<file path="config.mk">
export PLATFORM = ihp-sg13g2
export DESIGN_NAME = mux_nto1_stream
export DESIGN_NICKNAME = d
export VERILOG_FILES = /design/src/rtl/mux_nto1_stream.sv
export SDC_FILE = /design/constraint.sdc
export NUM_CORES = 1
export LEC_CHECK = 0
export ABC_CLOCK_PERIOD_IN_PS = 2500
export BUFFER_PORTS_ARGS = -buffer_cell sg13g2_buf_2
export CORE_UTILIZATION = 30
export CTS_CLUSTER_SIZE = 6
export DETAILED_ROUTE_END_ITERATION = 10
export PLACE_DENSITY = 0.68
export SETUP_SLACK_MARGIN = 0.05
export SYNTH_ARGS = -nofsm -noshare
export SYNTH_HDL_FRONTEND = slang
export SYNTH_SLANG_ARGS = --single-unit
</file>
<file path="constraint.sdc">
create_clock -name clk -period 2.5 [get_ports clk]
set_input_delay 0.125 -clock clk [delete_from_list [all_inputs] [get_ports clk]]
set_output_delay 0.125 -clock clk [all_outputs]
set_load 0.01 [all_outputs]
</file>
<file path="src/rtl/mux_nto1_stream.sv">
// N-input valid/ready stream mux: explicit-select or round-robin channel choice, registered output stage.
// Define MUX_NTO1_LAST_LOCK_EN to hold the granted channel until its in_last beat (packet lock).
module mux_nto1_stream #(
  parameter int unsigned WIDTH     = 64,
  parameter int unsigned NUM_CH    = 4,
  parameter int unsigned SEL_WIDTH = $clog2(NUM_CH)
) (
  input  logic                    clk,
  input  logic                    rst_n,
  input  logic [NUM_CH*WIDTH-1:0] in_data,
  input  logic [NUM_CH-1:0]       in_valid,
  input  logic [NUM_CH-1:0]       in_last,
  output logic [NUM_CH-1:0]       in_ready,
  input  logic [SEL_WIDTH-1:0]    sel,
  input  logic                    arb_mode,
  output logic [WIDTH-1:0]        out_data,
  output logic                    out_last,
  output logic [SEL_WIDTH-1:0]    out_ch,
  output logic                    out_valid,
  input  logic                    out_ready
);

  logic [WIDTH-1:0]     out_data_q, out_data_d;
  logic                 out_last_q, out_last_d;
  logic [SEL_WIDTH-1:0] out_ch_q, out_ch_d;
  logic                 out_valid_q, out_valid_d;
  logic [SEL_WIDTH-1:0] rr_ptr_q, rr_ptr_d;

`ifdef MUX_NTO1_LAST_LOCK_EN
  logic                 lock_q, lock_d;
  logic [SEL_WIDTH-1:0] lock_ch_q, lock_ch_d;
`endif

  logic [NUM_CH-1:0]    grant;
  logic                 rr_found;
  int unsigned          rr_idx;
  logic [SEL_WIDTH-1:0] gnt_idx;
  logic [WIDTH-1:0]     gnt_data;
  logic                 gnt_last;
  logic                 load_ok;
  logic                 accept;

  // Grant: one-hot or zero; round-robin search starts at rr_ptr and wraps.
  always_comb begin
    grant    = '0;
    rr_found = 1'b0;
    rr_idx   = 0;
    if (!arb_mode) begin
      if (32'(sel) < NUM_CH) grant[sel] = in_valid[sel];
    end else begin
      for (int unsigned k = 0; k < NUM_CH; k++) begin
        rr_idx = (32'(rr_ptr_q) + k) % NUM_CH;
        if (!rr_found && in_valid[SEL_WIDTH'(rr_idx)]) begin
          grant[SEL_WIDTH'(rr_idx)] = 1'b1;
          rr_found                  = 1'b1;
        end
      end
    end
`ifdef MUX_NTO1_LAST_LOCK_EN
    if (lock_q) begin
      grant            = '0;
      grant[lock_ch_q] = in_valid[lock_ch_q];
    end
`endif
  end

  always_comb begin
    gnt_idx  = '0;
    gnt_data = '0;
    gnt_last = 1'b0;
    for (int unsigned i = 0; i < NUM_CH; i++) begin
      if (grant[i]) begin
        gnt_idx  = SEL_WIDTH'(i);
        gnt_data = in_data[i*WIDTH +: WIDTH];
        gnt_last = in_last[i];
      end
    end
  end

  assign load_ok  = !out_valid_q || out_ready;
  assign in_ready = grant & {NUM_CH{load_ok & rst_n}};
  assign accept   = |in_ready;

  // Output register reloads on accept; otherwise drains on a completed output transfer.
  always_comb begin
    out_data_d  = out_data_q;
    out_last_d  = out_last_q;
    out_ch_d    = out_ch_q;
    out_valid_d = out_valid_q;
    rr_ptr_d    = rr_ptr_q;
`ifdef MUX_NTO1_LAST_LOCK_EN
    lock_d      = lock_q;
    lock_ch_d   = lock_ch_q;
`endif
    if (accept) begin
      out_data_d  = gnt_data;
      out_last_d  = gnt_last;
      out_ch_d    = gnt_idx;
      out_valid_d = 1'b1;
      if (arb_mode) rr_ptr_d = SEL_WIDTH'((32'(gnt_idx) + 1) % NUM_CH);
`ifdef MUX_NTO1_LAST_LOCK_EN
      lock_d    = !gnt_last;
      lock_ch_d = gnt_idx;
`endif
    end else if (out_ready) begin
      out_valid_d = 1'b0;
    end
  end

  always_ff @(posedge clk) begin
    if (!rst_n) begin
      out_data_q  <= '0;
      out_last_q  <= 1'b0;
      out_ch_q    <= '0;
      out_valid_q <= 1'b0;
      rr_ptr_q    <= '0;
`ifdef MUX_NTO1_LAST_LOCK_EN
      lock_q      <= 1'b0;
      lock_ch_q   <= '0;
`endif
    end else begin
      out_data_q  <= out_data_d;
      out_last_q  <= out_last_d;
      out_ch_q    <= out_ch_d;
      out_valid_q <= out_valid_d;
      rr_ptr_q    <= rr_ptr_d;
`ifdef MUX_NTO1_LAST_LOCK_EN
      lock_q      <= lock_d;
      lock_ch_q   <= lock_ch_d;
`endif
    end
  end

  assign out_data  = out_data_q;
  assign out_last  = out_last_q;
  assign out_ch    = out_ch_q;
  assign out_valid = out_valid_q;

endmodule

</file>
==> results by group, run 1 <==
Outcome
  • Outcome: complete, but fails checks
  • Violated checks: max-fanout violations

Worst hold path
  • Hold path cells: 3
  • Hold Path End: out_valid$_SDFFE_PN0P_
  • Hold path startpoint: out_ready
  • HP Class: in -> reg

Layout
  • Layout cell share with drive strength beyond 1: 37.14%
  • Area grow syn2layout: 50.18%
  • Layout Nets: 1,234
  • Register area: 3429 um2
  • Multi-input gate area: 4335 um2
  • Fill cells: 1,748
  • Diodes inserted: 0

Timing
  • Setup violations, final: 0
  • Number of max-fanout violations in the final report: 1
  • Hold Vio Cnt, Final: 0
  • Max frequency: 476.4 MHz
  • Fin crit share: 83.97%
  • Post-layout minimum cycle time: 2099 ps
  • Worst-margin pin slew: 371.1 ps
  • Final Slew Violations: 0
  • Unrepaired setup endpoints after global routing: false
  • Fin Setup TNS: 0 ps
  • Clock Skews: 3.073 ps
  • Slew margin rel.: 85.20%

Placed design
  • RD Place Congestion: 0.6222
  • Dpl hpwl: 23,190 um
  • Port Buffer Count: 341

Global route
  • Metal4 usage: 0%
  • First-pass GRT wire length: 39,760 um
  • Vias in the first global route: 5,663
  • GRT Total Usage: 8.540%
  • Pin count of the biggest net entering global routing: 17
  • Metal2 Use GR: 19.48%
  • Metal3 usage: 15.08%
  • GR Overflow Total: 0
  • Global routing's busiest layer: Metal2
  • Initial antenna violation count: 0

Route
  • DR vias/cell: 5.369
  • Drt pass-1 iters: 4
  • Final wirelength: 27,260 um
  • Antenna viol nets, final: 0
  • DR DRC count: 0
  • Average routed wire per standard cell: 28.05 um
  • DR vias: 5,219
  • Drt first-iter violations: 204

Setup path
  • Kind of start point of the critical path: flop
  • R2r startpoint: rr_ptr_q[0]$_SDFFE_PN0P_
  • Crit. End Element: primary output
  • Worst R2R End: out_data[46]$_SDFFE_PN0P_
  • Critical Path AT: 1970 ps
  • Minimum setup slack among reg-to-reg paths: 590 ps
  • Worst R2R Path Depth: 9
  • Crit path required time: 2380 ps
  • WS Path Type: reg -> out
  • Crit-path max FO: 8

Power
  • Pwr/cell area: 286.2 nW/um2
  • Net Sw Frac: 20.01%
  • Switching Power: 0.7305 mW
  • VDD IR max: 1794 uV
  • Leakage dissipation: 1020 nW
  • Reg power frac: 45.3%
  • Comb pwr share: 17.0%
  • Internal power: 2.919 mW
  • Total chip power: 3.651 mW
  • Clock network power share: 37.7%

Logic synthesis
  • Synth top area cells: dfrbpq_1, a22oi_1, mux2_1, and2_1, a21oi_1
  • Mapped Cells: 518
  • Syn_area_per_cell: 16.40 um2
  • Synth unique cells: 27
  • Yosys warning count: 1
  • Yosys reg bits: 70
  • Cell Area, Synth: 8493 um2
  • Count leader, synth: a22oi_1
  • Share of the synthesized area in the top cell type: 40.40%
  • Primary FF master, synth: dfrbpq_1
  • Yosys top cell by area: dfrbpq_1
  • Sequential share of the synthesized area: 40.40%
  • Post-synth top cells: a22oi_1, and2_1, a21oi_1, dfrbpq_1, mux2_1

Clock tree
  • CTS root buffer: buf_8
  • Number of buffers created by CTS: 17
  • Clock buffer depth: 2
  • CTS tree: done
  • H-tree lvl count: 4
  • Clock Latency Late Sink: 290 ps
  • Setup repair bufs after CTS: 0
  • # clock sinks: 70
  • Hold-fix buffers, CTS: 0
  • Post-CTS sizing: 0
  • Reg clk slew, reported paths: 30 ps

Floorplanning
  • Placeable Area: 27,860 um2
  • Row cnt: 44
  • Die X: 203.3 um
  • Io pins: 342
  • N_taps: 0
  • Die Ht: 203.3 um
  • Die ar.: 41,310 um2
  • Initial Utilization: 30.48%

Run
  • Max-cap violation count: 0
[critical path, cell delays in order, from the launching register on]
cell	delay, ps
dfrbpq_1	220
nand2b_1	130
nand4_1	120
a21oi_1	320
buf_1	260
buf_1	190
buf_1	200
and2_1	140
buf_2	90
[placed cells by master (no fill, tap or decap), drive strengths merged]
cell type	n
buf	434
a22oi	132
and2	71
a21oi	70
dfrbpq	70
tiehi	70
mux2	65
inv	16
o21ai	8
nor2	5
nand3b	4
nor2b	4
nand3	4
nand2	4
nand2b	4
or2	3
and3	2
nand4	2
or3	1
a21o	1
nor4	1
or4	1
[cells by family (layout without fill, tap and decap cells)]
family	Yosys count	count (layout)	share of synthesized area, %
AO/OA/AOI/OAI	211	211	25.36
AND/OR/NAND/NOR	106	106	11.76
flip-flops	70	70	40.40
multiplexers	65	65	13.89
buffers and inverters	65	450	8.507
other	1	70	0.08550
[worst max-delay path by stage]
| stage | from | endpoint | slack (ps) | depth (start not counted) |
|---|---|---|---|---|
| 4_1_cts | rr_ptr_q[0]$_SDFFE_PN0P_ | in_ready[3] | 380 | 8 |
| 5_1_grt | rr_ptr_q[0]$_SDFFE_PN0P_ | in_ready[3] | 220 | 8 |
| 6_report | rr_ptr_q[0]$_SDFFE_PN0P_ | in_ready[3] | 400 | 8 |
| 3_5_place_dp | arb_mode | out_data[46]$_SDFFE_PN0P_ | 520 | 11 |
| 3_3_place_gp | arb_mode | out_data[12]$_SDFFE_PN0P_ | 600 | 11 |
| 2_1_floorplan | rr_ptr_q[1]$_SDFFE_PN0P_ | out_data[20]$_SDFFE_PN0P_ | 1170 | 11 |
[metrics by stage]
stage,worst slack [ps],utilization (%),hold slack (ps),instance area (um2),std cells
2_1_floorplan,1166,-,272.4,8994,587
3_3_place_gp,597.7,42.90,283.3,11950,945
3_5_place_dp,523.4,42.90,293.8,11950,945
4_1_cts,383.0,45.78,87.50,12760,972
5_1_grt,221.7,45.78,97.70,12760,972
6_report,400.8,45.78,96.32,12760,972
[power groups by stage]
stage	Sequential [mW]	Combinational (mW)	Clock, mW
2_1_floorplan	1.68	0.355	0
3_3_place_gp	1.67	0.616	0
3_5_place_dp	1.67	0.619	0
4_1_cts	1.66	0.621	1.41
5_1_grt	1.66	0.678	1.45
6_report	1.65	0.621	1.38
[cell type report]
class	instances	share of cell area [%]
Clock buffer	17	5.875
Clock inverter	10	0.4267
Inverter	6	0.2560
Multi-Input combinational cell	382	33.98
Sequential cell	70	26.88
Tie cell	70	3.983
Timing Repair Buffer	417	28.59
[sequential cells by signal (all words and copies together), names as in the netlist]
| signal | cells |
|---|---|
| rr_ptr_q | 2 |
| out_valid | 1 |
| out_data | 64 |
| out_ch | 2 |
| out_last | 1 |
[per-layer routing]
| layer | up-vias | routed length [um] |
|---|---|---|
| Metal4 | 0 | 347 |
| Metal2 | 2329 | 13560 |
| Metal1 | 2831 | - |
| Metal3 | 59 | 13360 |
| Metal5 | - | 0 |
Power figures use the tool's default switching activity.
==> run 2, diff against run 1 <==
- ABC_AREA: default -> 1
- ABC_CLOCK_PERIOD_IN_PS: 2500 -> 1900
- PLACE_DENSITY: 0.68 -> 0.71
- clock period: 2.5 -> 1.9 ns (I/O delays scaled with it)
==> run 2 against run 1 <==
  * The run still ends with max-fanout violations unresolved
  * Sequential cell count unchanged
  * Clock skew increased by 4.1 ps
  * Die area decreased by 2.4%
  * Non-clock buffer count increased by 33
  * Sequential power increased by 38%
  * Total power increased by 50%
  * Clock power increased by 31%
  * Count of clock-buffer cells in the layout unchanged
  * First-iteration DRC count increased by 49%
==> results by group, run 2 <==
Clock tree
  • CTS root buffer: buf_8
  • Number of buffers created by CTS: 17
  • CTS tree: done
  • # clock sinks: 70
  • Reg clk slew, reported paths: 30 ps
  • Clock Latency Late Sink: 300 ps
  • H-tree lvl count: 4
  • Clock buffer depth: 2
  • Hold-fix buffers, CTS: 0

Setup path
  • Worst R2R End: out_data[2]$_SDFFE_PN0P_
  • Crit path required time: 2080 ps
  • Critical Path AT: 2030 ps
  • WS Path Type: reg -> reg
  • Crit-path max FO: 8
  • Kind of start point of the critical path: flop
  • Minimum setup slack among reg-to-reg paths: 50 ps
  • Crit. End Element: flop
  • R2r startpoint: rr_ptr_q[0]$_SDFFE_PN0P_
  • Worst R2R Path Depth: 19

Timing
  • Final Slew Violations: 0
  • PnR worst setup slack: 45.43 ps
  • Hold Vio Cnt, Final: 0
  • Slew margin rel.: 92.23%
  • Fin Setup TNS: 0 ps
  • Min Hold Slack: 24.15 ps
  • Worst-margin pin slew: 194.8 ps
  • Setup violations, final: 0
  • Max frequency: 539.2 MHz
  • Number of max-fanout violations in the final report: 1
  • Post-layout minimum cycle time: 1855 ps
  • Unrepaired setup endpoints after global routing: true
  • Fin crit share: 97.61%
  • Clock Skews: 7.189 ps

Placed design
  • Post-Place Cell Area: 11,930 um2
  • Worst slack, placed: -32.02 ps
  • Port Buffer Count: 341
  • RD Place Congestion: 0.6411
  • Dpl hpwl: 24,790 um

Global route
  • Initial antenna violation count: 0
  • Pin count of the biggest net entering global routing: 17
  • GRT Total Usage: 9.383%
  • Vias in the first global route: 5,932
  • GR Overflow Total: 0
  • First-pass GRT wire length: 42,060 um

Run
  • Max-cap violation count: 0

Power
  • Comb pwr share: 25.0%
  • Clock network power share: 33.2%
  • Total chip power: 5.458 mW
  • VDD IR max: 6965 uV
  • Switching Power: 1.250 mW
  • Pwr/cell area: 398.0 nW/um2
  • Leakage dissipation: 934.8 nW
  • Reg power frac: 41.7%
  • Internal power: 4.208 mW
  • Net Sw Frac: 22.89%

Route
  • DR vias/cell: 5.564
  • Average routed wire per standard cell: 28.57 um
  • DR DRC count: 0
  • Routed wl Metal4: 862 um
  • Antenna viol nets, final: 0
  • DR vias: 5,898
  • Metal3 WL post-DR: 13,950 um
  • Drt first-iter violations: 303
  • Drt pass-1 iters: 4
  • WL Metal2: 15,470 um
  • Final wirelength: 30,280 um

Logic synthesis
  • Primary FF master, synth: dfrbpq_1
  • Syn_area_per_cell: 14.47 um2
  • Synth unique cells: 23
  • Yosys top cell by area: dfrbpq_1
  • Simple-gate portion of the synthesized area: 23.34%
  • Cell Area, Synth: 8246 um2
  • Yosys reg bits: 70
  • Share of the synthesized area in the top cell type: 41.61%
  • Yosys warning count: 1
  • Count leader, synth: a22oi_1
  • Sequential share of the synthesized area: 41.61%
  • Combinational family with the most area after synthesis: compound AO/OA/AOI/OAI gates
  • Xor/xnor cell area share of the yosys netlist: 0.1761%
  • Mapped Cells: 570
  • Synth top area cells: dfrbpq_1, a22oi_1, nand3_1, nor2b_1, o21ai_1
  • Mux share of post-synthesis cell area: 0%
  • Post-synth top cells: a22oi_1, nand3_1, nor2b_1
  • Compound-Gate Fraction of Synth Area: 25.57%

Outcome
  • Violated checks: max-fanout violations
  • Outcome: complete, but fails checks

Worst hold path
  • Hold Path End: out_valid$_SDFFE_PN0P_
  • Hold path startpoint: out_ready
  • HP Class: in -> reg
  • Hold path cells: 3

Layout
  • Layout cell share with drive strength beyond 1: 43.21%
  • Commonest non-fill, non-tap cells in the layout: buf_2, a22oi_1, nand3_1
  • Fill cells: 1,570
  • Diodes inserted: 0
  • Max reg flops: 64
  • Layout Nets: 1,322
  • Commonest non-fill, non-tap cell in the layout: buf_2
  • Finished Cell Area: 13,710 um2
  • Area grow syn2layout: 66.29%

Floorplanning
  • Placeable Area: 26,840 um2
  • Die Ht: 200.8 um
  • Die ar.: 40,320 um2
  • Die X: 200.8 um
  • Io pins: 342
  • Row cnt: 43
  • Initial Utilization: 30.73%
  • N_taps: 0
## run 2: worst max-delay path, cell delays in order, from the launching register on
cell	delay, ps
dfrbpq_2	250
buf_1	100
nand2_1	70
nand2_2	50
nand2_1	70
nand2_2	60
buf_2	90
nand2_1	50
nand2_1	50
nand2_1	50
nand2_1	50
nor2_2	40
nor2b_2	110
nor2_2	70
a21oi_2	130
buf_8	130
buf_16	80
buf_16	70
nand3_1	100
nor2b_1	100
## run 2: area by class of cell
| type | instances | area (um2) | area share, % |
|---|---|---|---|
| Clock inverter | 10 | 54.43 | 0.3969 |
| Inverter | 14 | 92.53 | 0.6748 |
| Tie cell | 70 | 508.0 | 3.705 |
| Clock buffer | 17 | 749.3 | 5.464 |
| Sequential cell | 70 | 3433 | 25.03 |
| Multi-Input combinational cell | 429 | 4131 | 30.13 |
| Timing Repair Buffer | 450 | 4745 | 34.60 |
## run 2: kinds of logic after synthesis
group | after synthesis
AO/OA/AOI/OAI | 205
AND/OR/NAND/NOR | 223
buffers and inverters | 70
other | 1
XOR/XNOR | 1
flip-flops | 70
## run 2: timing repair
| item | 4_1_cts | 5_1_grt |
|---|---|---|
| resized for setup | 14 | 118 |
| pin swaps | 3 | 17 |
| setup buffers | 2 | 18 |
| setup endpoints to repair | 67 | 73 |
## run 2: worst max-delay path by stage
stage                              from                         to  slack, ps  cells after the start
3_5_place_dp   rr_ptr_q[0]$_SDFFE_PN0P_  out_data[53]$_SDFFE_PN0P_        -30                     17
3_3_place_gp   rr_ptr_q[0]$_SDFFE_PN0P_  out_data[52]$_SDFFE_PN0P_          9                     15
5_1_grt        rr_ptr_q[0]$_SDFFE_PN0P_  out_data[17]$_SDFFE_PN0P_        -90                     17
6_report       rr_ptr_q[0]$_SDFFE_PN0P_   out_data[2]$_SDFFE_PN0P_         50                     19
2_1_floorplan  rr_ptr_q[0]$_SDFFE_PN0P_  out_data[29]$_SDFFE_PN0P_        370                     20
4_1_cts        rr_ptr_q[0]$_SDFFE_PN0P_                in_ready[3]         50                     15
## run 2: power by group through the flow
stage | sequential [mW] | clock [mW] | combinational (mW)
final | 2.28 | 1.81 | 1.37
after global placement | 2.29 | 0 | 1.11
after global routing | 2.29 | 1.93 | 1.47
after detailed placement | 2.29 | 0 | 1.11
after CTS | 2.28 | 1.85 | 1.13
after floorplan | 2.31 | 0 | 0.600
## run 2: metal layers
| layer | global-route usage [%] | vias to the layer above | part of all wire, % |
|---|---|---|---|
| Metal5 | 0 | - | 0.0066 |
| Metal4 | 0 | 2 | 2.8 |
| Metal3 | 15.78 | 152 | 46 |
| Metal2 | 22.37 | 2699 | 51 |
| Metal1 | - | 3045 | - |
## run 2: through the flow
step           util (%)  std cells
4_1_cts           47.74       1045
3_5_place_dp      44.45       1016
2_1_floorplan         -        639
3_3_place_gp      44.45       1016
6_report          51.10       1060
5_1_grt           51.10       1060
==> run 3, diff against run 2 <==
- ABC_AREA: 1 -> 0
- SETUP_SLACK_MARGIN: 0.05 -> default
==> run 3 against run 2 <==
  * The flow still finishes with violations (max-fanout violations)
  * Register-to-register slack improved by 140 ps
  * Total power shrank 12%
  * Cell area is 6.6% lower
  * Fmax is 7.9% higher
  * Critical path depth is 10 lower
  * Via count fell by 11%
  * Core utilization is 5.1 points lower
  * Hold slack better by 1.2 ps
  * Die area increased by 2.5%
  * Sequential share of layout area up 1.7 points
  * Critical path type unchanged
  * Highest routed layer is now Metal4
==> results by group, run 3 (same netlist as run 1, synthesis figures left out) <==
Outcome
  • Outcome: complete, but fails checks
  • Violated checks: max-fanout violations

Route
  • WL Metal2: 14,160 um
  • Final wirelength: 27,700 um
  • Routed wl Metal4: 365 um
  • Drt first-iter violations: 210
  • Average routed wire per standard cell: 28.39 um
  • DR vias: 5,275
  • Metal3 WL post-DR: 13,180 um
  • Antenna viol nets, final: 0
  • Highest Signal Layer: Metal4
  • DR DRC count: 0
  • DR vias/cell: 5.405
  • Drt pass-1 iters: 4

Run
  • Max-cap violation count: 0

Placed design
  • Dpl hpwl: 23,790 um
  • Port Buffer Count: 341
  • Post-Place Cell Area: 12,000 um2
  • RD Place Congestion: 0.6181

Clock tree
  • CTS tree: done
  • Reg clk slew, reported paths: 30 ps
  • Clock buffer depth: 2
  • Post-CTS sizing: 0
  • Hold-fix buffers, CTS: 0
  • H-tree lvl count: 4
  • Setup repair bufs after CTS: 0
  • CTS root buffer: buf_8
  • Number of buffers created by CTS: 17
  • Clock Latency Late Sink: 300 ps
  • # clock sinks: 70

Layout
  • Diodes inserted: 0
  • Area grow syn2layout: 50.78%
  • Max reg flops: 64
  • Commonest non-fill, non-tap cell in the layout: buf_2
  • Layout cell share with drive strength beyond 1: 37.40%
  • Commonest non-fill, non-tap cells in the layout: buf_2, a22oi_1, buf_1
  • Finished Cell Area: 12,810 um2
  • Layout Nets: 1,238
  • Final design utilization: 45.96%
  • Fill cells: 1,726

Floorplanning
  • Die ar.: 41,310 um2
  • Initial Utilization: 30.48%
  • Io pins: 342
  • Placeable Area: 27,860 um2
  • Row cnt: 44
  • Die Ht: 203.3 um
  • Die X: 203.3 um
  • N_taps: 0

Power
  • VDD IR max: 14,640 uV
  • Leakage dissipation: 1018 nW
  • Pwr/cell area: 375.7 nW/um2

Timing
  • Min Hold Slack: 25.30 ps
  • Hold Vio Cnt, Final: 0
  • Setup violations, final: 0
  • Slew margin rel.: 89.40%
  • Post-layout minimum cycle time: 1719 ps
  • Unrepaired setup endpoints after global routing: false
  • Fin crit share: 90.48%
  • Final Slew Violations: 0
  • Worst-margin pin slew: 265.8 ps
  • Number of max-fanout violations in the final report: 1
  • Clock Skews: 4.670 ps
  • Max frequency: 581.7 MHz
  • Fin Setup TNS: 0 ps

Setup path
  • Crit-path max FO: 8
  • Crit path required time: 2080 ps
  • R2r startpoint: rr_ptr_q[1]$_SDFFE_PN0P_
  • Worst R2R End: out_data[17]$_SDFFE_PN0P_
  • Critical Path AT: 1900 ps
  • Kind of start point of the critical path: flop
  • Worst R2R Path Depth: 9
  • Crit. End Element: flop
  • WS Path Type: reg -> reg
  • Minimum setup slack among reg-to-reg paths: 180 ps

Global route
  • Initial antenna violation count: 0
  • Pin count of the biggest net entering global routing: 17
  • Vias in the first global route: 5,762
  • First-pass GRT wire length: 40,950 um
  • GRT Total Usage: 8.847%
  • GR Overflow Total: 0

Worst hold path
  • Hold path startpoint: out_ready
  • HP Class: in -> reg
  • Hold path cells: 3
  • Hold Path End: out_valid$_SDFFE_PN0P_
[run 3: cell types whose count changed in the layout (fill, tap and decap cells not counted), sizes merged, moves of 3 or more]
cell and delta:
buf -29, or2 +3, mux2 +65, nand3 -71, nand2 -40, nor2 -22, and2 +70, nor2b -67
a21oi +61, nand3b +4, o21ai -58, inv -8
[run 3: critical path: stages, from the launching register on]
cell      delay, ps
dfrbpq_1        240
nand2_1          80
a21o_1          110
nand3_1         240
buf_1           210
buf_1           160
buf_1           160
a22oi_1         150
a21oi_1         110
mux2_1          130
[run 3: metrics by stage]
stage	setup slack [ps]	instances	power [mW]
finish	180.8	976	4.811
global placement	164.9	949	3.008
global route	53.54	976	4.996
CTS	176.1	976	4.842
floorplan	566.4	587	2.673
detailed placement	171.1	949	3.022
[run 3: layout make-up]
type / count / area, um2 / share of cell area (%)
Multi-Input combinational cell: 382 / 4335 / 33.85
Timing Repair Buffer: 421 / 3698 / 28.88
Sequential cell: 70 / 3429 / 26.78
Clock buffer: 17 / 749.3 / 5.852
Tie cell: 70 / 508.0 / 3.967
Clock inverter: 10 / 54.43 / 0.4251
Inverter: 6 / 32.66 / 0.2550
[run 3: how the worst max path moves through the flow]
stage / startpoint / end / slack [ps] / depth (start not counted)
2_1_floorplan: rr_ptr_q[1]$_SDFFE_PN0P_ / out_data[20]$_SDFFE_PN0P_ / 570 / 11
3_3_place_gp: rr_ptr_q[1]$_SDFFE_PN0P_ / out_data[2]$_SDFFE_PN0P_ / 160 / 9
3_5_place_dp: rr_ptr_q[1]$_SDFFE_PN0P_ / out_data[2]$_SDFFE_PN0P_ / 170 / 9
4_1_cts: rr_ptr_q[1]$_SDFFE_PN0P_ / out_data[17]$_SDFFE_PN0P_ / 180 / 9
5_1_grt: rr_ptr_q[1]$_SDFFE_PN0P_ / out_data[2]$_SDFFE_PN0P_ / 50 / 9
6_report: rr_ptr_q[1]$_SDFFE_PN0P_ / out_data[17]$_SDFFE_PN0P_ / 180 / 9
[run 3: layer usage]
metal   up-vias  global-route usage [%]
Metal5        -                       0
Metal4        0                 0.03237
Metal3       65                   15.16
Metal2     2375                   20.75
Metal1     2835                       -
[run 3: power breakdown]
group          switching, mW  internal (mW)  total, mW
Clock                  0.527           1.27       1.80
Sequential            0.0356           2.14       2.18
Combinational          0.398          0.435      0.833
